The PDK used here is ASAP7 with modified .lib files: the timing, capacitance and power values were changed, while the .lef, .gds and wire RC files are unchanged. All results below are for the modified .lib, and differ from what the original PDK gives.

===== src/rtl/lcd_pkg.sv =====
// Shared types and constants for the HD44780 write-only controller.
package lcd_pkg;

   typedef enum logic [2:0] {
      ST_PWRUP,
      ST_INIT,
      ST_IDLE,
      ST_SETUP,
      ST_EHIGH,
      ST_HOLD,
      ST_WAIT
   } lcd_state_t;

   // Commands that need the long post-write delay on the panel.
   localparam logic [7:0] CMD_CLR  = 8'h01;
   localparam logic [7:0] CMD_HOME = 8'h02;

   // Power-up sequence: 8-bit bus/2 lines (x3), display on, clear, entry mode.
   localparam int         INIT_LEN = 6;
   localparam int         IDX_W    = 3;
   localparam logic [8*INIT_LEN-1:0] INIT_ROM =
      {8'h06, 8'h01, 8'h0C, 8'h38, 8'h38, 8'h38};

   function automatic logic [7:0] init_rom_byte(input logic [IDX_W-1:0] idx);
      init_rom_byte = 8'h00;
      for (int i = 0; i < INIT_LEN; i++) begin
         if (idx == IDX_W'(i)) init_rom_byte = INIT_ROM[8*i +: 8];
      end
   endfunction

   // Clear and home are slow; the panel ignores bit 0 of home, so 0x03 is home too.
   function automatic logic is_slow_cmd(input logic rs, input logic [7:0] data);
      is_slow_cmd = !rs && (data == CMD_CLR || data == CMD_HOME || data == 8'h03);
   endfunction

   function automatic int imax(input int a, input int b);
      imax = (a > b) ? a : b;
   endfunction

endpackage


===== src/rtl/lcd_timer.sv =====
// Loadable down-counter that parks at zero and flags it.
module lcd_timer #(
   parameter int W = 8
) (
   input  logic         clk,
   input  logic         load,
   input  logic [W-1:0] load_val,
   output logic         zero
);

   logic [W-1:0] cnt_reg;

   // Load has priority; the owner drives load during reset so no reset is needed here.
   always_ff @(posedge clk) begin
      if (load) begin
         cnt_reg <= load_val;
      end else if (cnt_reg != '0) begin
         cnt_reg <= cnt_reg - W'(1);
      end
   end

   assign zero = (cnt_reg == '0);

endmodule


===== src/rtl/lcd_hd44780_ctrl.sv =====
// HD44780 8-bit write-only controller: power-up init, then valid/ready byte writes.
module lcd_hd44780_ctrl
   import lcd_pkg::*;
#(
   parameter int T_PWRUP = 750000,
   parameter int T_SETUP = 4,
   parameter int T_EPW   = 12,
   parameter int T_HOLD  = 4,
   parameter int T_CMD   = 2000,
   parameter int T_CLR   = 82000
) (
   input  logic       clk_clk,
   input  logic       reset_reset_n,
   input  logic       req_valid,
   output logic       req_ready,
   input  logic       req_rs,
   input  logic [7:0] req_data,
   output logic       init_done,
   output logic       lcd_rs,
   output logic       lcd_rw,
   output logic       lcd_e,
   output logic [7:0] lcd_data
);

   localparam int T_MAX = imax(imax(imax(T_PWRUP, T_SETUP), imax(T_EPW, T_HOLD)),
                               imax(T_CMD, T_CLR));
   localparam int CNT_W = $clog2(T_MAX) + 1;

   lcd_state_t       state_reg, state_next;
   logic [IDX_W-1:0] idx_reg, idx_next;
   logic             init_done_reg, init_done_next;
   logic             rs_reg, rs_next;
   logic [7:0]       data_reg, data_next;

   logic             cnt_load;
   logic [CNT_W-1:0] cnt_load_val;
   logic             cnt_zero;

   lcd_timer #(.W(CNT_W)) u_timer (
      .clk      (clk_clk),
      .load     (cnt_load),
      .load_val (cnt_load_val),
      .zero     (cnt_zero)
   );

   // State and captured-byte registers; reset restarts the whole power-up sequence.
   always_ff @(posedge clk_clk) begin
      if (!reset_reset_n) begin
         state_reg     <= ST_PWRUP;
         idx_reg       <= '0;
         init_done_reg <= 1'b0;
         rs_reg        <= 1'b0;
         data_reg      <= 8'h00;
      end else begin
         state_reg     <= state_next;
         idx_reg       <= idx_next;
         init_done_reg <= init_done_next;
         rs_reg        <= rs_next;
         data_reg      <= data_next;
      end
   end

   // Next-state logic: timed states leave when the shared counter reaches zero.
   always_comb begin
      state_next     = state_reg;
      idx_next       = idx_reg;
      init_done_next = init_done_reg;
      rs_next        = rs_reg;
      data_next      = data_reg;
      case (state_reg)
         ST_PWRUP: begin
            if (cnt_zero) begin
               state_next = ST_INIT;
               idx_next   = '0;
            end
         end
         ST_INIT: begin
            rs_next    = 1'b0;
            data_next  = init_rom_byte(idx_reg);
            state_next = ST_SETUP;
         end
         ST_IDLE: begin
            if (req_valid && init_done_reg) begin
               rs_next    = req_rs;
               data_next  = req_data;
               state_next = ST_SETUP;
            end
         end
         ST_SETUP: if (cnt_zero) state_next = ST_EHIGH;
         ST_EHIGH: if (cnt_zero) state_next = ST_HOLD;
         ST_HOLD:  if (cnt_zero) state_next = ST_WAIT;
         ST_WAIT: begin
            if (cnt_zero) begin
               if (init_done_reg) begin
                  state_next = ST_IDLE;
               end else if (idx_reg == IDX_W'(INIT_LEN - 1)) begin
                  state_next     = ST_IDLE;
                  init_done_next = 1'b1;
               end else begin
                  state_next = ST_INIT;
                  idx_next   = idx_reg + IDX_W'(1);
               end
            end
         end
         default: state_next = ST_PWRUP;
      endcase
   end

   // Outputs and counter reload; the counter gets duration-1 on every state entry.
   always_comb begin
      req_ready = (state_reg == ST_IDLE) && init_done_reg;
      init_done = init_done_reg;
      lcd_e     = (state_reg == ST_EHIGH);
      lcd_rs    = rs_reg;
      lcd_data  = data_reg;
      lcd_rw    = 1'b0;

      cnt_load     = !reset_reset_n || (state_next != state_reg);
      cnt_load_val = '0;
      if (!reset_reset_n) begin
         cnt_load_val = CNT_W'(T_PWRUP - 1);
      end else begin
         case (state_next)
            ST_PWRUP: cnt_load_val = CNT_W'(T_PWRUP - 1);
            ST_SETUP: cnt_load_val = CNT_W'(T_SETUP - 1);
            ST_EHIGH: cnt_load_val = CNT_W'(T_EPW - 1);
            ST_HOLD:  cnt_load_val = CNT_W'(T_HOLD - 1);
            ST_WAIT:  cnt_load_val = is_slow_cmd(rs_reg, data_reg) ? CNT_W'(T_CLR - 1)
                                                                   : CNT_W'(T_CMD - 1);
            default:  cnt_load_val = '0;
         endcase
      end
   end

endmodule


===== config.mk =====
export PLATFORM = asap7
export DESIGN_NAME = lcd_hd44780_ctrl
export DESIGN_NICKNAME = d
export VERILOG_FILES = /design/src/rtl/lcd_pkg.sv /design/src/rtl/lcd_timer.sv /design/src/rtl/lcd_hd44780_ctrl.sv
export SDC_FILE = /design/constraint.sdc
export NUM_CORES = 1
export LEC_CHECK = 0
export ABC_AREA = 1
export ABC_CLOCK_PERIOD_IN_PS = 800
export BUFFER_PORTS_ARGS = -buffer_cell BUFx2_ASAP7_75t_R
export CAP_MARGIN = 20
export CORE_MARGIN = 1
export CORE_UTILIZATION = 45
export CORNER = WC
export CTS_CLUSTER_DIAMETER = 8
export CTS_CLUSTER_SIZE = 16
export DETAILED_ROUTE_END_ITERATION = 10
export PLACE_DENSITY = 0.7
export SYNTH_ARGS = -nofsm -noshare
export SYNTH_HDL_FRONTEND = slang
export SYNTH_HIERARCHICAL = 1
export SYNTH_MINIMUM_KEEP_SIZE = 0
export SYNTH_SLANG_ARGS = --single-unit
export WC_NLDM_LIB_FILES = /design/modified/asap7sc7p5t_AO_RVT_SS_nldm_211120.lib /design/modified/asap7sc7p5t_INVBUF_RVT_SS_nldm_220122.lib /design/modified/asap7sc7p5t_OA_RVT_SS_nldm_211120.lib /design/modified/asap7sc7p5t_SIMPLE_RVT_SS_nldm_211120.lib /design/modified/asap7sc7p5t_SEQ_RVT_SS_nldm_220123.lib

===== constraint.sdc =====
# times in ps, capacitances in fF
create_clock -name clk_clk -period 800 [get_ports clk_clk]
set_input_delay 80 -clock clk_clk [delete_from_list [all_inputs] [get_ports clk_clk]]
set_output_delay 80 -clock clk_clk [all_outputs]
set_load 1 [all_outputs]

===== asap7_excerpts/config.mk =====
# From asap7/config.mk (excerpt)
# A value set with ?= is a default, which the design's own settings replace.
export DONT_USE_CELLS          = *x1p*_ASAP7* *xp*_ASAP7*
export DONT_USE_CELLS          += SDF* ICG*
export PLACE_DENSITY ?= 0.60
export MIN_ROUTING_LAYER       ?= M2
export MIN_CLK_ROUTING_LAYER   ?= M4
export MAX_ROUTING_LAYER       ?= M7

===== asap7_excerpts/tech.lef =====
# From asap7/lef/asap7_tech_1x_201209.lef (excerpt)
LAYER M1
  TYPE ROUTING ;
  DIRECTION VERTICAL ;
  PITCH 0.036 ;
  WIDTH 0.018 ;
END M1
LAYER M2
  TYPE ROUTING ;
  DIRECTION HORIZONTAL ;
  WIDTH 0.018 ;
  PITCH 0.045 0.036 ;
END M2
LAYER M3
  TYPE ROUTING ;
  DIRECTION VERTICAL ;
  PITCH 0.036 ;
  WIDTH 0.018 ;
END M3
LAYER M4
  TYPE ROUTING ;
  DIRECTION HORIZONTAL ;
  PITCH 0.048 ;
  WIDTH 0.024 ;
END M4
LAYER M5
  TYPE ROUTING ;
  DIRECTION VERTICAL ;
  PITCH 0.048 ;
  WIDTH 0.024 ;
END M5
LAYER M6
  TYPE ROUTING ;
  DIRECTION HORIZONTAL ;
  PITCH 0.064 ;
  WIDTH 0.032 ;
END M6
LAYER M7
  TYPE ROUTING ;
  DIRECTION VERTICAL ;
  PITCH 0.064 ;
  WIDTH 0.032 ;
  TYPE ROUTING ;
  DIRECTION VERTICAL ;
END M7
# From asap7/lef/asap7sc7p5t_28_R_1x_220121a.lef (excerpt)
SITE asap7sc7p5t
  CLASS CORE ;
  SIZE 0.054 BY 0.270 ;
END asap7sc7p5t

===== asap7_excerpts/setRC.tcl =====
# From asap7/setRC.tcl (excerpt)
# kohm/um and fF/um, for estimates until the routed wires are extracted.
set_layer_rc -layer M2 -resistance 4.62311E-02 -capacitance 1.84542E-01
set_layer_rc -layer M3 -resistance 3.63251E-02 -capacitance 1.53955E-01
set_layer_rc -layer M4 -resistance 2.03083E-02 -capacitance 1.89434E-01
set_layer_rc -layer M5 -resistance 1.93005E-02 -capacitance 1.71593E-01
set_layer_rc -layer M6 -resistance 1.18619E-02 -capacitance 1.76146E-01
set_layer_rc -layer M7 -resistance 1.25311E-02 -capacitance 1.47030E-01
set_wire_rc -signal -resistance 3.23151E-02 -capacitance 1.73323E-01
set_wire_rc -clock -resistance 5.13971E-02 -capacitance 1.44549E-01

===== asap7_excerpts/modified/cells.lib =====
/* modified .lib (not the original values) */
/* An excerpt, not the whole library; the values are the modified ones that the flow read. It holds,
   for a selection of cell families, the type with the most total area after synthesis of the first
   run. Some cells of the worst setup path after layout of the first run are included. Delay tables
   are given for some arcs of that path, cut to the rows and columns near its slews and loads. Of an
   arc's conditions, only those that set its delay on the path are kept. The other tables are
   samples, cut to their first index points. All files have the units and conditions of the first.
   Everything else is left out. */
/* /design/modified/asap7sc7p5t_AO_RVT_SS_nldm_211120.lib (modified) */
library (asap7sc7p5t_AO_RVT_SS_nldm_211120) {
  delay_model : table_lookup;
  capacitive_load_unit (1,ff);
  leakage_power_unit : "1pW";
  time_unit : "1ps";
  voltage_unit : "1V";
  input_threshold_pct_fall : 50;
  input_threshold_pct_rise : 50;
  nom_voltage : 0.63;
  output_threshold_pct_fall : 50;
  output_threshold_pct_rise : 50;
  slew_lower_threshold_pct_fall : 10;
  slew_lower_threshold_pct_rise : 10;
  slew_upper_threshold_pct_fall : 90;
  slew_upper_threshold_pct_rise : 90;
  lu_table_template (delay_template_7x7_x1) {
    variable_1 : input_net_transition;
    variable_2 : total_output_net_capacitance;
  }
  cell (AOI21x1_ASAP7_75t_R) {
    area : 0.11664;
    leakage_power () {
      value : 1193.79;
    }
    pin (Y) {
      direction : output;
      function : "(!A1 * !B) + (!A2 * !B)";
      max_capacitance : 23.04;
      timing () {
        related_pin : "A1";
        timing_sense : negative_unate;
        timing_type : combinational;
        cell_rise (delay_template_7x7_x1) {
          index_1 ("5, 10, 20");
          index_2 ("0.36, 0.72, 1.44");
          values ( \
            "9.99693, 12.0372, 15.9657", \
            "10.9837, 13.0389, 17.0242", \
            "12.8512, 15.0067, 19.0131" \
          );
        }
      }
    }
    pin (A1) {
      direction : input;
      capacitance : 0.947094;
      rise_capacitance : 0.939145;
      fall_capacitance : 0.947094;
    }
    pin (A2) {
      direction : input;
      capacitance : 0.814524;
      rise_capacitance : 0.814524;
      fall_capacitance : 0.812455;
    }
    pin (B) {
      direction : input;
      capacitance : 0.981042;
      rise_capacitance : 0.981042;
      fall_capacitance : 0.979101;
    }
  }
}
/* /design/modified/asap7sc7p5t_INVBUF_RVT_SS_nldm_220122.lib (modified) */
library (asap7sc7p5t_INVBUF_RVT_SS_nldm_211120) {
  lu_table_template (delay_template_7x7_x1) {
    variable_1 : input_net_transition;
    variable_2 : total_output_net_capacitance;
  }
  cell (BUFx2_ASAP7_75t_R) {
    area : 0.0729;
    leakage_power () {
      value : 886.373;
    }
    pin (Y) {
      direction : output;
      function : "A";
      max_capacitance : 92.16;
      timing () {
        related_pin : "A";
        timing_sense : positive_unate;
        timing_type : combinational;
        cell_rise (delay_template_7x7_x1) {
          index_1 ("5, 10, 20");
          index_2 ("1.44, 2.88, 5.76");
          values ( \
            "14.4002, 17.5258, 23.2256", \
            "15.5195, 18.6591, 24.3002", \
            "17.6392, 20.7505, 26.4555" \
          );
        }
      }
    }
    pin (A) {
      direction : input;
      capacitance : 0.440655;
      rise_capacitance : 0.440655;
      fall_capacitance : 0.440546;
    }
  }
  cell (INVx1_ASAP7_75t_R) {
    area : 0.04374;
    leakage_power () {
      value : 353.579;
    }
    pin (Y) {
      direction : output;
      function : "!A";
      max_capacitance : 46.08;
      timing () {
        related_pin : "A";
        timing_sense : negative_unate;
        timing_type : combinational;
        cell_rise (delay_template_7x7_x1) {
          index_1 ("20, 40, 80, 160");
          index_2 ("0.72, 1.44, 2.88, 5.76, 11.52, 23.04, 46.08");
          values ( \
            "11.8638, 15.6225, 22.8662, 37.2087, 65.8988, 123.33, 237.921", \
            "15.7308, 20.9244, 28.7865, 43.1705, 71.7735, 128.996, 243.669", \
            "20.8493, 28.0812, 38.9407, 55.02, 83.7119, 140.753, 255.194", \
            "27.308, 37.3316, 52.5054, 75.0522, 107.519, 164.763, 278.926" \
          );
        }
        cell_fall (delay_template_7x7_x1) {
          index_1 ("20, 40, 80");
          index_2 ("2.88, 5.76");
          values ( \
            "18.9218, 29.8111", \
            "24.9009, 35.7806", \
            "34.3417, 47.8483" \
          );
        }
      }
    }
    pin (A) {
      direction : input;
      capacitance : 0.613492;
      rise_capacitance : 0.613492;
      fall_capacitance : 0.612799;
    }
  }
}
/* /design/modified/asap7sc7p5t_OA_RVT_SS_nldm_211120.lib (modified) */
library (asap7sc7p5t_OA_RVT_SS_nldm_211120) {
  lu_table_template (delay_template_7x7_x1) {
    variable_1 : input_net_transition;
    variable_2 : total_output_net_capacitance;
  }
  power_lut_template (power_template_7x7_x1) {
    variable_1 : input_transition_time;
    variable_2 : total_output_net_capacitance;
  }
  cell (OAI21x1_ASAP7_75t_R) {
    area : 0.11664;
    leakage_power () {
      value : 1221.89;
    }
    pin (Y) {
      direction : output;
      function : "(!A1 * !A2) + (!B)";
      max_capacitance : 46.08;
      timing () {
        related_pin : "B";
        timing_sense : negative_unate;
        timing_type : combinational;
        when : "(!A1 * A2)";
        cell_fall (delay_template_7x7_x1) {
          index_1 ("5, 10, 20, 40, 80, 160, 320");
          index_2 ("2.88, 5.76, 11.52, 23.04");
          values ( \
            "12.0656, 19.2299, 33.5789, 62.1494", \
            "12.9331, 20.162, 34.4665, 63.058", \
            "14.821, 22.0448, 36.422, 64.9948", \
            "18.7633, 26.0367, 40.2842, 68.7557", \
            "24.9161, 33.8089, 48.3395, 76.8622", \
            "33.3175, 45.36, 63.8691, 92.5053", \
            "44.6705, 60.9729, 85.5747, 123.383" \
          );
        }
      }
      internal_power () {
        related_pin : "B";
        when : "(!A1 * A2)";
        rise_power (power_template_7x7_x1) {
          index_1 ("5, 10");
          index_2 ("0.72, 1.44, 2.88");
          values ( \
            "0.309772, 0.313648, 0.317049", \
            "0.304266, 0.308134, 0.313617" \
          );
        }
      }
    }
    pin (A1) {
      direction : input;
      capacitance : 0.843157;
      rise_capacitance : 0.843157;
      fall_capacitance : 0.835154;
    }
    pin (A2) {
      direction : input;
      capacitance : 0.716981;
      rise_capacitance : 0.716981;
      fall_capacitance : 0.715449;
    }
    pin (B) {
      direction : input;
      capacitance : 0.957399;
      rise_capacitance : 0.956645;
      fall_capacitance : 0.957399;
    }
  }
  cell (OAI22x1_ASAP7_75t_R) {
    area : 0.1458;
    pin (Y) {
      direction : output;
      function : "(!A1 * !A2) + (!B1 * !B2)";
      max_capacitance : 46.08;
      timing () {
        related_pin : "B1";
        timing_sense : negative_unate;
        timing_type : combinational;
        when : "(A1 * A2 * !B2)";
        cell_rise (delay_template_7x7_x1) {
          index_1 ("80, 160");
          index_2 ("0.72, 1.44");
          values ( \
            "18.3212, 21.8608", \
            "23.0888, 27.5397" \
          );
        }
      }
    }
    pin (A1) {
      direction : input;
      capacitance : 0.808826;
      rise_capacitance : 0.802368;
      fall_capacitance : 0.808826;
    }
    pin (A2) {
      direction : input;
      capacitance : 0.922328;
      rise_capacitance : 0.922328;
      fall_capacitance : 0.92068;
    }
    pin (B1) {
      direction : input;
      capacitance : 0.738143;
      rise_capacitance : 0.738143;
      fall_capacitance : 0.736086;
    }
    pin (B2) {
      direction : input;
      capacitance : 0.851545;
      rise_capacitance : 0.851545;
      fall_capacitance : 0.842493;
    }
  }
}
/* /design/modified/asap7sc7p5t_SIMPLE_RVT_SS_nldm_211120.lib (modified) */
library (asap7sc7p5t_SIMPLE_RVT_SS_nldm_211120) {
  lu_table_template (delay_template_7x7_x1) {
    variable_1 : input_net_transition;
    variable_2 : total_output_net_capacitance;
  }
  power_lut_template (power_template_7x7_x1) {
    variable_1 : input_transition_time;
    variable_2 : total_output_net_capacitance;
  }
  cell (AND2x2_ASAP7_75t_R) {
    area : 0.08748;
    leakage_power () {
      value : 948.553;
    }
    pin (Y) {
      direction : output;
      function : "(A * B)";
      max_capacitance : 92.16;
      internal_power () {
        related_pin : "B";
        rise_power (power_template_7x7_x1) {
          index_1 ("5, 10, 20");
          index_2 ("1.44, 2.88, 5.76");
          values ( \
            "0.12774, 0.133306, 0.138249", \
            "0.126178, 0.131375, 0.136453", \
            "0.122911, 0.127725, 0.13252" \
          );
        }
      }
    }
    pin (A) {
      direction : input;
      capacitance : 0.402746;
      rise_capacitance : 0.402746;
      fall_capacitance : 0.393439;
    }
    pin (B) {
      direction : input;
      capacitance : 0.441349;
      rise_capacitance : 0.440899;
      fall_capacitance : 0.441349;
    }
  }
  cell (AND2x4_ASAP7_75t_R) {
    area : 0.1458;
    pin (Y) {
      direction : output;
      function : "(A * B)";
      max_capacitance : 184.32;
      timing () {
        related_pin : "A";
        timing_sense : positive_unate;
        timing_type : combinational;
        cell_rise (delay_template_7x7_x1) {
          index_1 ("10, 20, 40, 80");
          index_2 ("2.88, 5.76");
          values ( \
            "15.8441, 18.9328", \
            "17.2725, 20.3594", \
            "19.918, 23.0063", \
            "23.9293, 27.1169" \
          );
        }
      }
    }
    pin (A) {
      direction : input;
      capacitance : 0.857532;
      rise_capacitance : 0.857532;
      fall_capacitance : 0.839939;
    }
    pin (B) {
      direction : input;
      capacitance : 0.823386;
      rise_capacitance : 0.822901;
      fall_capacitance : 0.823386;
    }
  }
  cell (NAND2x1_ASAP7_75t_R) {
    area : 0.08748;
    leakage_power () {
      value : 713.93;
    }
    pin (Y) {
      direction : output;
      function : "(!A) + (!B)";
      max_capacitance : 46.08;
      timing () {
        related_pin : "A";
        timing_sense : negative_unate;
        timing_type : combinational;
        cell_rise (delay_template_7x7_x1) {
          index_1 ("5, 10");
          index_2 ("0.72, 1.44, 2.88");
          values ( \
            "13.7375, 18.0935, 26.622", \
            "15.2465, 19.6399, 28.2037" \
          );
        }
      }
    }
    pin (A) {
      direction : input;
      capacitance : 0.906401;
      rise_capacitance : 0.906401;
      fall_capacitance : 0.874572;
    }
    pin (B) {
      direction : input;
      capacitance : 0.905955;
      rise_capacitance : 0.905865;
      fall_capacitance : 0.905955;
    }
  }
  cell (NOR2x2_ASAP7_75t_R) {
    area : 0.1458;
    leakage_power () {
      value : 1866.49;
    }
    pin (Y) {
      direction : output;
      function : "(!A * !B)";
      max_capacitance : 92.16;
      timing () {
        related_pin : "A";
        timing_sense : negative_unate;
        timing_type : combinational;
        cell_rise (delay_template_7x7_x1) {
          index_1 ("5, 10, 20");
          index_2 ("1.44, 2.88, 5.76");
          values ( \
            "12.4313, 16.6369, 24.9406", \
            "13.8764, 18.1112, 26.446", \
            "16.3724, 20.6346, 29.001" \
          );
        }
      }
    }
    pin (A) {
      direction : input;
      capacitance : 1.52051;
      rise_capacitance : 1.47717;
      fall_capacitance : 1.52051;
    }
    pin (B) {
      direction : input;
      capacitance : 1.61886;
      rise_capacitance : 1.61886;
      fall_capacitance : 1.61675;
    }
  }
  cell (OR3x1_ASAP7_75t_R) {
    area : 0.08748;
    leakage_power () {
      value : 456.661;
    }
    pin (Y) {
      direction : output;
      function : "(A) + (B) + (C)";
      max_capacitance : 46.08;
      timing () {
        related_pin : "A";
        timing_sense : positive_unate;
        timing_type : combinational;
        cell_rise (delay_template_7x7_x1) {
          index_1 ("5, 10, 20");
          index_2 ("0.72, 1.44");
          values ( \
            "10.5879, 13.2702", \
            "11.5478, 14.2433", \
            "13.462, 16.1432" \
          );
        }
      }
    }
    pin (A) {
      direction : input;
      capacitance : 0.510736;
      rise_capacitance : 0.510736;
      fall_capacitance : 0.510048;
    }
    pin (B) {
      direction : input;
      capacitance : 0.47514;
      rise_capacitance : 0.469007;
      fall_capacitance : 0.47514;
    }
    pin (C) {
      direction : input;
      capacitance : 0.475624;
      rise_capacitance : 0.467316;
      fall_capacitance : 0.475624;
    }
  }
  cell (TIELOx1_ASAP7_75t_R) {
    area : 0.04374;
    leakage_power () {
      value : 0.965288;
    }
    pin (L) {
      direction : output;
      function : "0";
    }
  }
  cell (XOR2x2_ASAP7_75t_R) {
    area : 0.16038;
    leakage_power () {
      value : 2139.49;
    }
    pin (Y) {
      direction : output;
      function : "(A * !B) + (!A * B)";
      max_capacitance : 92.16;
      timing () {
        related_pin : "A";
        timing_sense : positive_unate;
        timing_type : combinational;
        when : "!B";
        cell_rise (delay_template_7x7_x1) {
          index_1 ("5, 10, 20");
          index_2 ("1.44, 2.88");
          values ( \
            "27.5371, 32.6269", \
            "28.7513, 33.8303", \
            "30.843, 35.9218" \
          );
        }
      }
    }
    pin (A) {
      direction : input;
      capacitance : 0.965871;
      rise_capacitance : 0.893198;
      fall_capacitance : 0.965871;
    }
    pin (B) {
      direction : input;
      capacitance : 1.02732;
      rise_capacitance : 1.02732;
      fall_capacitance : 1.01819;
    }
  }
}
/* /design/modified/asap7sc7p5t_SEQ_RVT_SS_nldm_220123.lib (modified) */
library (asap7sc7p5t_SEQ_RVT_SS_nldm_220123) {
  lu_table_template (delay_template_7x7) {
    variable_1 : input_net_transition;
    variable_2 : total_output_net_capacitance;
  }
  power_lut_template (passive_power_template_7x1) {
    variable_1 : input_transition_time;
  }
  cell (DFFHQNx1_ASAP7_75t_R) {
    area : 0.2916;
    leakage_power () {
      value : 1227.81;
    }
    pin (QN) {
      direction : output;
      function : "IQN";
      max_capacitance : 46.08;
      timing () {
        related_pin : "CLK";
        timing_sense : non_unate;
        timing_type : rising_edge;
        cell_rise (delay_template_7x7) {
          index_1 ("10, 20, 40");
          index_2 ("1.44, 2.88, 5.76, 11.52");
          values ( \
            "52.4855, 60.8725, 75.0145, 100.476", \
            "54.9479, 63.3318, 77.4795, 102.935", \
            "59.5027, 67.8864, 82.0315, 107.491" \
          );
        }
      }
    }
    pin (CLK) {
      direction : input;
      capacitance : 0.504701;
      rise_capacitance : 0.504621;
      fall_capacitance : 0.504701;
      internal_power () {
        when : "(!D * !QN)";
        fall_power (passive_power_template_7x1) {
          index_1 ("5, 10, 20");
          values ( \
            "0.695005, 0.691766, 0.685457" \
          );
        }
      }
    }
    pin (D) {
      direction : input;
      capacitance : 0.59294;
      rise_capacitance : 0.59294;
      fall_capacitance : 0.586082;
    }
    ff (IQN,IQNN) {
      clocked_on : "CLK";
      next_state : "!D";
    }
  }
}

(results with the modified .lib)
=== Word-level counts from Yosys, hierarchy flattened ===
Index checks and enable logic that the tools add are counted.

* Reductions and logical operators: 20
* Multiplexer cells: 31
* $add $sub $neg: 2
* Equality and inequality tests: 24

{| class="wikitable"
|+ Operator list
! operator !! number
|-
| $pmux W20 S4 || 1
|-
| $mux W8 || 6
|-
| $mux W21 || 2
|-
| $mux W3 || 10
|-
| $eq A3 B3 Y1 const B || 8
|-
| $logic_not A21 Y1 || 1
|-
| $pmux W3 S7 || 1
|-
| $reduce_bool A21 Y1 || 1
|-
| $sub A21 B1 Y21 const B || 1
|-
| $mux W20 || 1
|-
| $mux W17 || 1
|-
| $eq A8 B2 Y1 const B || 2
|-
| $pmux W8 S2 || 1
|-
| $eq A3 B2 Y1 const B || 5
|-
| $ne A2 B2 Y1 const B || 5
|-
| $logic_not A3 Y1 || 3
|-
| $eq A8 B1 Y1 const B || 1
|-
| $eq A3 B1 Y1 const B || 2
|-
| $mux W6 || 1
|-
| $pmux W3 S2 || 1
|-
| $reduce_bool A2 Y1 || 3
|-
| $reduce_and A5 Y1 || 1
|-
| $mux W2 || 2
|-
| $reduce_and A2 Y1 || 2
|-
| 8 further kinds || 15
|}

* Input port bits: 12
* Register bits: 37
* Logic and storage cells: 83
* Output and inout bits: 13

=== Logic depth before layout (Yosys ltp) ===
Gate-level depths: netlist of the first run.

* Depth in word-level cells: 10
* Depth in mapped cells: 18

=== By module ===
The synthesis of the first run kept the hierarchy.

{| class="wikitable"
|+ By module, submodules not included
! module !! instances !! cells an instance !! area an instance (um2)
|-
| lcd_timer || 1 || 163 || 20.689
|-
| lcd_hd44780_ctrl || 1 || 166 || 17.642
|}

=== Worst setup path before layout of the first run ===
Ideal clock, no wire load.

* Kind: register to register
* Start point: register u_timer.cnt_reg[0]
* End point: register u_timer.cnt_reg[0]
* Clock period less this slack: 398.2 ps
* Setup time: 19.4 ps
* Arrival time: 378.8 ps
* Path slack: 401.8 ps
* Stages on the path, launching flop included: 19
* Cell sequence: DFFHQNx1 AND2x4 AND2x4 AND2x4 AND2x2 AND3x1 INVx1 OAI21x1 AND2x2 OAI21x1 INVx1 OA21x2 OAI21x1 BUFx3 INVx1 BUFx4f OAI21x1 BUFx6f OAI22x1

* Elaborated cells between the ends (all ways): 22
* Classes of those cells: add/sub (1); eq/ne (5); mux (10); reduce/logical (6)

{| class="wikitable"
|+ RTL lines
! item !! line !! text
|-
| from (decl) || lcd_timer.sv:11 || <nowiki>logic [W-1:0] cnt_reg;</nowiki>
|-
| from (signal assigned) || lcd_timer.sv:16 || <nowiki>cnt_reg <= load_val;</nowiki>
|-
| from (signal assigned) || lcd_timer.sv:18 || <nowiki>cnt_reg <= cnt_reg - W'(1);</nowiki>
|-
| $logic_not A21 Y1 (*) || lcd_timer.sv:22 || <nowiki>assign zero = (cnt_reg == '0);</nowiki>
|-
| via cnt_zero || lcd_hd44780_ctrl.sv:37 || <nowiki>logic cnt_zero;</nowiki>
|-
| $mux W3, on equally long branches || - ||
|-
| $pmux W3 S7 (*) || lcd_hd44780_ctrl.sv:70 || <nowiki>case (state_reg)</nowiki>
|-
| $ne A3 B3 Y1 (*) || lcd_hd44780_ctrl.sv:118 || <nowiki>cnt_load = !reset_reset_n || (state_next != state_reg);</nowiki>
|-
| $logic_or A1 B1 Y1 (*) || lcd_hd44780_ctrl.sv:118 ||
|-
| via cnt_load || lcd_hd44780_ctrl.sv:35 || <nowiki>logic cnt_load;</nowiki>
|-
| $mux W21 or $reduce_bool A2 Y1 (tied branches) || - ||
|}

Mark *: on every way through the listed nets, which the timed path passes. The rest lies on a longest branch. The select of a mux whose other input is x is not followed.
A chain may end at the register's enable or synchronous reset.

=== Worst setup path in the final report of the first run ===
* Start point: register u_timer.cnt_reg[0]
* End point: register u_timer.cnt_reg[12]

The elaborated chain is that of the path after synthesis.

=== The excerpt's cells in the synthesized netlist of the first run ===
{| class="wikitable"
|+ Cells by type
! cell !! number !! area of all instances (um2)
|-
| DFFHQNx1 || 37 || 10.789
|-
| OAI21x1 || 35 || 4.082
|-
| AND2x2 || 42 || 3.674
|-
| NAND2x1 || 25 || 2.187
|-
| INVx1 || 41 || 1.793
|-
| XOR2x2 || 9 || 1.443
|-
| NOR2x2 || 9 || 1.312
|-
| AOI21x1 || 11 || 1.283
|-
| OAI22x1 || 7 || 1.021
|-
| BUFx2 || 9 || 0.656
|-
| AND2x4 || 4 || 0.583
|-
| OR3x1 || 6 || 0.525
|-
| TIELOx1 || 1 || 0.044
|-
| other types (18) || 93 || 8.938
|-
| all cells || 329 || 38.331
|}

=== Slew, load and delay along the final worst setup path of the first run ===
Extracted parasitics: loads include the wires, and delays are computed at the effective capacitance, not at the whole load.

* Kind: register to register
* Launch clock arrival: 45.3 ps

{| class="wikitable"
|+ Arc by arc
! cell !! arc !! transitions !! input wire delay (ps) !! input slew (ps) !! fanout !! load (fF) !! cell delay (ps)
|-
| DFFHQNx1 || CLK->QN || rise->rise || 0.0 || 37.1 || 4 || 3.24 || 68.9
|-
| AND2x4 || A->Y || rise->rise || 0.2 || 43.3 || 5 || 3.99 || 21.4
|-
| AND2x4 || A->Y || rise->rise || 0.2 || 12.5 || 7 || 4.72 || 18.0
|-
| AND2x4 || A->Y || rise->rise || 0.3 || 13.8 || 3 || 2.36 || 15.8
|-
| AND2x2 || A->Y || rise->rise || 0.2 || 8.9 || 3 || 2.45 || 18.3
|-
| AND3x1 || A->Y || rise->rise || 0.2 || 14.1 || 5 || 3.67 || 30.6
|-
| INVx1 || A->Y || rise->fall || 0.4 || 34.3 || 4 || 3.52 || 25.5
|-
| OAI21x1 || B->Y || fall->rise || 0.1 || 33.1 || 1 || 0.46 || 8.3
|-
| AND2x2 || A->Y || rise->rise || 0.0 || 13.9 || 1 || 1.00 || 16.0
|-
| OAI21x1 || B->Y || rise->fall || 0.1 || 8.4 || 7 || 4.95 || 17.6
|-
| INVx1 || A->Y || fall->rise || 0.3 || 32.2 || 2 || 1.25 || 17.6
|-
| OA21x2 || A1->Y || rise->rise || 0.0 || 20.9 || 1 || 1.04 || 19.3
|-
| OAI21x1 || B->Y || rise->fall || 0.1 || 9.3 || 17 || 15.26 || 41.7
|-
| INVx1 || A->Y || fall->rise || 2.5 || 91.0 || 16 || 13.17 || 94.4
|-
| OAI21x1 || B->Y || rise->fall || 1.0 || 160.1 || 12 || 11.87 || 63.5
|-
| OAI22x1 || B1->Y || fall->rise || 2.9 || 83.1 || 1 || 0.76 || 18.7
|}

* Arrival time: 549.5 ps
* Data required time: 829.1 ps
* Path slack: 279.7 ps

(results with the modified .lib)
==> reports/qor.yml, run 1 <==
run_status:
  status: "completed"
timing:
  layout_setup_ws_ps: 280
  max_slew_margin: 0.500
  setup_viol: 0
  worst_slew_pin_slew_ps: 160
  setup_tns_ps: 0
  skew_ps: 6.09
  hold_ws_ps: 62.4
  hold_viol_final: 0
  finalCriticalPeriod_ps: 520
  rsz0062_at_grt: "no"
  drv_slew: 0
  fmax_mhz: 1920
  final.period_utilization: 0.650
placed_design:
  place_inst: 404
  pre_cts_slack_ps: 286
  dp_hpwl_microns: 485
  portBuffers: 23
  gp_congestion: 0.535
  place_area_sq_um: 40.2
run:
  drv_cap: 0
power:
  p_leak_nw: 282
  power.total_mw: 0.108
  peakVddDrop_mv: 0.735
  powerDensity_nw_per_um2: 2650
global_routing:
  grt_pass1_vias: 2405
  grt_usage: 0.0630
  grt_max_degree: 22
  grt-ovfl-total: 0
  grt_pass1_wl_mm: 1.04
synthesis:
  synth_comb_area_leader: "simple AND/OR/NAND/NOR gates"
  synth_largest_area_cell: "DFFHQNx1"
  avgSynthCellArea_sq_um: 0.117
  yosys_warnings: 33
  synth_compound_area_frac: 0.232
  synth_fa_ha_area_frac: 0
  ys_types: 31
  yosys.area_share.simple: 0.334
  syn-cell-area_sq_um: 38.3
  synth_cells: 329
  synth_xor_area_frac: 0.0418
  synth_seq_area_share: 0.281
  ys_ff_latch: 37
  synth_area_leaders: "DFFHQNx1 (28%), OAI21x1 (11%), AND2x2 (9.6%)"
  synth_top_area_share: 0.281
layout:
  multi_input_area_sq_um: 23.3
  nFillCells: 438
  utilization: 0.499
  final_cell_count_no_fill: 412
  nets: 357
  area_growth_pct: 6.54
  post_route_cells_drive_above_1_share: 0.370
  stdcell_area_sq_um: 40.8
  seq_area_sq_um: 10.8
  largest_register_ffs: 21
  antenna_cells: 0
clock_tree:
  cts_buffers: 5
  cts.path.max_buffers: 2
  postCtsSetupBuffers: 0
  path_clk_slew_ps: 39
  ctsRootBufferMaster: "BUFx2"
  cts_resized: 0
  clk_latency_ps: 47
  cts_max_level: 2
  clock_sinks: 37
  cts_tree: "built"
  hold_buffers: 0
worst_setup_path:
  crit_fanout: 17
  cp_data_arrival_time_ps: 549
  setup.worst_path.start: "u_timer/cnt_reg[0]"
  r2r_start: "u_timer/cnt_reg[0]"
  cp.required_ps: 829
  path_class: "register to register"
  start_kind: "register"
  end_kind: "register"
detailed_routing:
  vias: 2507
  drt_first_pass_iters: 2
  ant_nets: 0
  first_iter_violations: 18
  routedWlPerCell_microns: 1.47
  drc: 0
  vias_per_cell: 6.08
  wl_microns: 605
worst_hold_path:
  hold_path_startpoint: "idx_reg[1]"
  hold_class: "register to register"
die:
  die-area_sq_um: 126
  core_sq_um: 81.8
  fp-row-count: 33
  die_w_microns: 11.2
  io-pin-count: 25
  start_util: 0.469
  die_height_microns: 11.2
==> cell families (layout without fill, tap and decap cells) <==
group / Yosys count / count (layout)
compound gates: 78 / 78
xor+xnor: 10 / 10
buf+inv: 68 / 80
flops: 37 / 37
other cells: 1 / 6
simple gates: 135 / 135
==> synth_stat cells (all sizes together) <==
master   n
OA211    6
NOR2    19
OR4      2
BUF     19
XOR2     9
AND4     2
AND3    31
NAND2   25
AND2    46
XNOR2    1
DFFHQN  37
OAI21   35
OR3      6
OAI22    7
OR2      4
TIELO    1
INV     49
AOI21   11
OA21     9
AO21    10
==> worst paths after layout <==
path | to | slack, ps | depth (start not counted)
worst max-delay path | u_timer/cnt_reg[12] | 280 | 15
worst min-delay path | idx_reg[1] | 62 | 1
worst max register to register | u_timer/cnt_reg[12] | 280 | 15
worst min register to register | idx_reg[1] | 62 | 1
==> layout by cell type, fill, tap and decap left out, drive strengths merged, types with 7 or more instances in the layout <==
| cell | count |
|---|---|
| AOI21 | 11 |
| DFFHQN | 37 |
| OAI22 | 7 |
| AND2 | 46 |
| NOR2 | 19 |
| AND3 | 31 |
| NAND2 | 25 |
| AO21 | 10 |
| OA21 | 9 |
| INV | 52 |
| OAI21 | 35 |
| BUF | 28 |
| XOR2 | 9 |
==> per-layer routing <==
layer	track usage	routed length [microns]	up-vias
M7	0	0	-
M6	0	0	0
M5	0.0171	24	0
M4	0.0165	35	25
M3	0.128	292	99
M2	0.144	252	1304
M1	-	-	1079
==> critical path: stages (launching register included) <==
cell and delay (ps):
DFFHQNx1 69, AND2x4 21, AND2x4 18, AND2x4 16
AND2x2 18, AND3x1 31, INVx1 26, OAI21x1 8
AND2x2 16, OAI21x1 18, INVx1 18, OA21x2 19
OAI21x1 42, INVx1 94, OAI21x1 63, OAI22x1 19
==> area by class of cell <==
| type | count | area share |
|---|---|---|
| Multi-Input combinational cell | 223 | 0.570 |
| Sequential cell | 37 | 0.264 |
| Inverter | 49 | 0.0564 |
| Tap cell | 66 | 0.0471 |
| Timing Repair Buffer | 23 | 0.0411 |
| Clock buffer | 5 | 0.00893 |
| Tie cell | 6 | 0.00643 |
| Clock inverter | 3 | 0.00571 |
==> where the power goes <==
part / switching (mW) / leakage (nW) / internal [mW]
combinational: 0.00477 / 237 / 0.00667
sequential: 0.00167 / 41.2 / 0.0685
clock: 0.0166 / 3.98 / 0.00992
Power figures use the tool's default switching activity.
==> run 2, diff against run 1 <==
ABC_CLOCK_PERIOD_IN_PS = 510   (was 800)
clock period = 510 ps   (was 800 ps; I/O delays follow)
(results with the modified .lib)
==> run 2 against run 1 <==
Effect of this change:
- cell area increased by 0.43%
- global-route usage increased by 0.20 points
- cell count increased by 0.49%
- clock skew decreased by 0.15 ps
- routed wire length increased by 4.8%
- first-iteration DRC count increased to 2.8 times the previous value
- power increased by 57%
- clock-buffer cell count unchanged
- combinational power increased by 58%
- utilization increased by 0.21 points
- critical path depth unchanged
- critical endpoint unchanged
==> reports/qor.yml, run 2 (same netlist as run 1, synthesis figures left out) <==
worst_setup_path:
  crit_family: "compound AO/OA/AOI/OAI gates"
  path_buf_inv: 3
  crit_fanout: 12
  start_kind: "register"
  path_class: "register to register"
  path_cells: "AND2x4 -> AND2x4 -> AND2x4 -> AND2x2 -> AND3x1 -> INVx1 -> OAI21x1 -> AND2x2 -> OAI21x1 -> INVx1 -> OA21x2 -> OAI21x1 -> INVx1 -> OAI21x1 -> OAI22x1"
  crit_slowest_cell: "DFFHQNx1"
  cp_data_arrival_time_ps: 453
  crit_top_cell: "OAI21x1"
  cp.required_ps: 540
  reg2reg_slack_ps: 87
  end_kind: "register"
  crit_path_max_incr_delay_ps: 69
global_routing:
  grt_usage: 0.0649
  grt-ovfl-total: 0
  grt_pass1_wl_mm: 1.06
  grt_pass1_vias: 2451
  grt_max_degree: 22
clock_tree:
  cts_max_level: 2
  cts_buffers: 5
  clk_latency_ps: 47
  path_clk_slew_ps: 39
  ctsRootBufferMaster: "BUFx2"
  hold_buffers: 0
  clock_sinks: 37
  cts.path.max_buffers: 2
  postCtsSetupBuffers: 0
  cts_tree: "built"
  cts_resized: 0
detailed_routing:
  drt-m2-wl_microns: 273
  drc: 0
  routedWlPerCell_microns: 1.53
  vias: 2552
  m3_length_microns: 309
  ant_nets: 0
  vias_per_cell: 6.16
  wl_m4_microns: 29
  first_iter_violations: 50
  wl_microns: 634
  drt_first_pass_iters: 2
timing:
  worst_slew_pin_slew_ps: 109
  final.period_utilization: 0.830
  hold_ws_ps: 33.0
  skew_ps: 5.94
  setup_viol: 0
  setup_tns_ps: 0
  rsz0062_at_grt: "no"
  drv_slew: 0
  hold_viol_final: 0
  finalCriticalPeriod_ps: 423
  max_slew_margin: 0.658
  fmax_mhz: 2360
layout:
  final_cell_mix: "AND2x2 (42), INVx1 (41), DFFHQNx1 (37)"
  largest_register_ffs: 21
  mostFrequentLayoutCell: "AND2x2"
  antenna_cells: 0
  nets: 359
  area_growth_pct: 7.00
  post_route_cells_drive_above_1_share: 0.374
  nFillCells: 470
die:
  start_util: 0.469
  fp-row-count: 33
  die_height_microns: 11.2
  core_sq_um: 81.8
  die_w_microns: 11.2
  die-area_sq_um: 126
  io-pin-count: 25
worst_hold_path:
  hold_class: "input port to register"
run:
  drv_cap: 0
power:
  powerDensity_nw_per_um2: 4160
  p_leak_nw: 284
  peakVddDrop_mv: 1.15
placed_design:
  portBuffers: 23
  gp_congestion: 0.524
  dp_hpwl_microns: 502
run_status:
  status: "completed"
==> run 2: changes by cell type in the layout (fill, tap and decap cells not counted), sizes merged <==
cell / before / now
BUF: 28 / 30
==> run 2: through the flow <==
step                      instance area, sq um  power, mW   util  worst slack [ps]  instances
after detailed placement                  40.4      0.133  0.494              94.5        406
final                                     41.0      0.171  0.501              86.7        414
after global placement                    40.4      0.132  0.494               101        406
after global routing                      41.0      0.174  0.501              65.3        414
after floorplan                           38.5      0.130      -               112        334
after CTS                                 41.0      0.171  0.501              86.2        414
==> run 2: worst paths after layout <==
kind / end / startpoint / cells after the start
setup / recovery: u_timer/cnt_reg[12] / u_timer/cnt_reg[0] / 15
setup reg to reg: u_timer/cnt_reg[12] / u_timer/cnt_reg[0] / 15
hold reg to reg: idx_reg[1] / idx_reg[1] / 1
hold / removal: lcd_data[7] / req_data[7] / 3
==> run 2: area by class of cell <==
type	count	area (sq um)	share of cell area
flip-flops and latches	37	10.8	0.263
inverters	49	2.30	0.0562
tie cells	6	0.262	0.00640
well taps	66	1.92	0.0469
multi-input cells	223	23.3	0.568
clock buffers	5	0.365	0.00889
clock inverters	3	0.233	0.00569
repair buffers	25	1.85	0.0451
==> run 2: worst min-delay path: stages <==
cell    delay [ps]
BUFx2           13
AO21x1          23
AND3x1          11
==> run 2: where the power goes <==
part | leakage [nW] | internal, mW | switching [mW] | total [mW]
sequential | 41.2 | 0.107 | 0.00269 | 0.110
combinational | 239 | 0.0108 | 0.00750 | 0.0185
clock | 3.98 | 0.0156 | 0.0266 | 0.0421
total | 284 | 0.134 | 0.0368 | 0.171
==> run 2: routing by layer <==
layer / track usage / up-vias / part of all wire
M1: - / 1083 / -
M2: 0.153 / 1357 / 0.43
M3: 0.129 / 88 / 0.49
M4: 0.0126 / 24 / 0.046
M5: 0.0204 / 0 / 0.033
M6: 0 / 0 / 0
M7: 0 / - / 0
==> run 3, diff against run 2 <==
ABC_AREA = 0   (was 1)
ABC_CLOCK_PERIOD_IN_PS = 350   (was 510)
PLACE_DENSITY = 0.72   (was 0.7)
clock period = 350 ps   (was 510 ps; I/O delays follow)
(results with the modified .lib)
==> run 3 against run 2 <==
Effect of this change:
- the run now ends with setup timing unresolved
- utilization rose by 6.2 points
- clock power rose by 44%
- largest cell class unchanged
- critical endpoint is now u_timer/cnt_reg[18]
- area after synthesis fell by 0.76%
==> reports/qor.yml, run 3 <==
global_routing:
  grt-ovfl-total: 0
  grt_pass1_wl_mm: 1.22
  grt_pass1_vias: 2718
  grt_max_degree: 25
  grt_usage: 0.0752
timing:
  layout_setup_ws_ps: -30.9
  max_slew_margin: 0.788
  skew_ps: 6.43
  setup_viol: 20
  final.period_utilization: 1.09
  rsz0062_at_grt: "yes"
  fmax_mhz: 2630
  drv_slew: 0
  worst_slew_pin_slew_ps: 67.7
  hold_ws_ps: 12.2
  hold_viol_final: 0
  finalCriticalPeriod_ps: 381
power:
  p_leak_nw: 334
  peakVddDrop_mv: 1.99
  powerDensity_nw_per_um2: 5570
detailed_routing:
  routedWlPerCell_microns: 1.78
  m3_length_microns: 381
  wl_microns: 746
  vias_per_cell: 6.74
  wl_m4_microns: 44
  maxUsedRoutingLayer: "M5"
  drc: 0
  drt_first_pass_iters: 3
  vias: 2822
  ant_nets: 0
  first_iter_violations: 82
  drt-m2-wl_microns: 300
worst_setup_path:
  path_class: "register to register"
  crit_fanout: 7
  cp_data_arrival_time_ps: 414
  start_kind: "register"
  cp.required_ps: 384
  end_kind: "register"
layout:
  largest_register_ffs: 21
  area_growth_pct: 20.5
  antenna_cells: 0
  nets: 364
  mostFrequentLayoutCell: "BUFx3"
  final_cell_count_no_fill: 419
  multi_input_area_sq_um: 23.8
  seq_area_sq_um: 10.8
  final_cell_mix: "BUFx3 (54), DFFHQNx1 (37), AND2x2 (29)"
  nFillCells: 415
  post_route_cells_drive_above_1_share: 0.550
clock_tree:
  clock_sinks: 37
  cts_buffers: 5
  cts_tree: "built"
  hold_buffers: 0
  cts_max_level: 2
  cts.path.max_buffers: 2
  clk_latency_ps: 46
  ctsRootBufferMaster: "BUFx2"
  path_clk_slew_ps: 39
die:
  fp-row-count: 33
  start_util: 0.468
  io-pin-count: 25
  die_w_microns: 11.2
  die_height_microns: 11.2
  core_sq_um: 81.3
  die-area_sq_um: 125
synthesis:
  synth_cells: 288
  synth_most_common_cell: "DFFHQNx1"
  synth_area_leaders: "DFFHQNx1 (28%), AND2x2 (6.9%), AO31x2 (6.1%)"
  synth_ff_type: "DFFHQNx1"
  synth_largest_area_cell: "DFFHQNx1"
  ys_ff_latch: 37
  synthTopCellsByCount: "DFFHQNx1 (37), AND2x2 (30), INVx1 (21)"
  syn-cell-area_sq_um: 38.0
  avgSynthCellArea_sq_um: 0.132
  async_flop_share: 0
  synth_seq_area_share: 0.284
  synth_top_area_share: 0.284
  ys_types: 43
  yosys_warnings: 33
run_status:
  violations: "setup timing"
  status: "finished, violations left"
placed_design:
  dp_hpwl_microns: 544
  pre_cts_slack_ps: -30.9
  gp_congestion: 0.596
  portBuffers: 23
  place_inst: 396
run:
  drv_cap: 0
worst_hold_path:
  hold_class: "input port to register"
run 3: cell type report:
type                       instances  area share
clock buffer                       5     0.00795
tap                               66      0.0420
sequential                        37       0.235
tie                                6     0.00573
multi-input combinational        195       0.519
inverter                          24      0.0251
clock inverter                     3     0.00509
timing repair buffer              83       0.160
run 3: stage by stage:
step	total power, mW	cell area [sq um]	util	setup TNS [ps]
after global routing	0.259	45.8	0.564	-600
final	0.255	45.8	0.564	-455
after floorplan	0.186	38.5	-	-1460
after CTS	0.253	45.0	0.554	-255
after global placement	0.195	43.3	0.532	-366
after detailed placement	0.196	43.3	0.532	-492
run 3: worst paths after layout:
check                            from                   to  slack, ps  depth (start not counted)
setup / recovery  u_timer/cnt_reg[11]  u_timer/cnt_reg[18]        -31                         13
hold / removal            req_data[6]          lcd_data[6]         12                          3
setup reg to reg  u_timer/cnt_reg[11]  u_timer/cnt_reg[18]        -31                         13
hold reg to reg           lcd_data[3]          lcd_data[3]         62                          1
run 3: power breakdown:
| part | total, mW | switching [mW] | internal (mW) |
|---|---|---|---|
| logic | 0.0363 | 0.0124 | 0.0235 |
| registers | 0.158 | 0.00205 | 0.156 |
| clock network | 0.0606 | 0.0379 | 0.0227 |
| total | 0.255 | 0.0524 | 0.202 |
run 3: repair_timing:
| item | in CTS | in global routing |
|---|---|---|
| endpoints found under the setup margin | 20 | 20 |
| setup buffers | 8 | 5 |
| gates cloned | 1 | 1 |
| hold endpoints to repair | 0 | 0 |
| gates resized for setup | 7 | 5 |
| pin swaps | 5 | 6 |
run 3: worst max-delay path, stage by stage, from the launching register on:
cell and delay (ps):
DFFHQNx1 59, AND4x2 35, NAND2x2 13, OR3x1 30
INVx3 14, NAND2x2 14, BUFx3 17, OA21x2 22
NAND3x1 24, AO221x1 49, INVx3 19, NAND2x1 19
AO31x2 29, AND4x1 22
run 3: logic make-up after synthesis:
family | after synthesis | synth area share
and+or+nand+nor | 101 | 0.261
AOI/OAI and AO/OA | 79 | 0.289
buffers and inverters | 56 | 0.105
DFF | 37 | 0.284
xor gates and xnor gates | 13 | 0.0571
adders and majority gates | 1 | 0.00345
other | 1 | 0.00115
run 3: routing by layer:
metal,vias up,GRT usage
M1,1138,-
M2,1528,0.174
M3,130,0.152
M4,26,0.0175
M5,0,0.0212
M6,0,0
M7,-,0
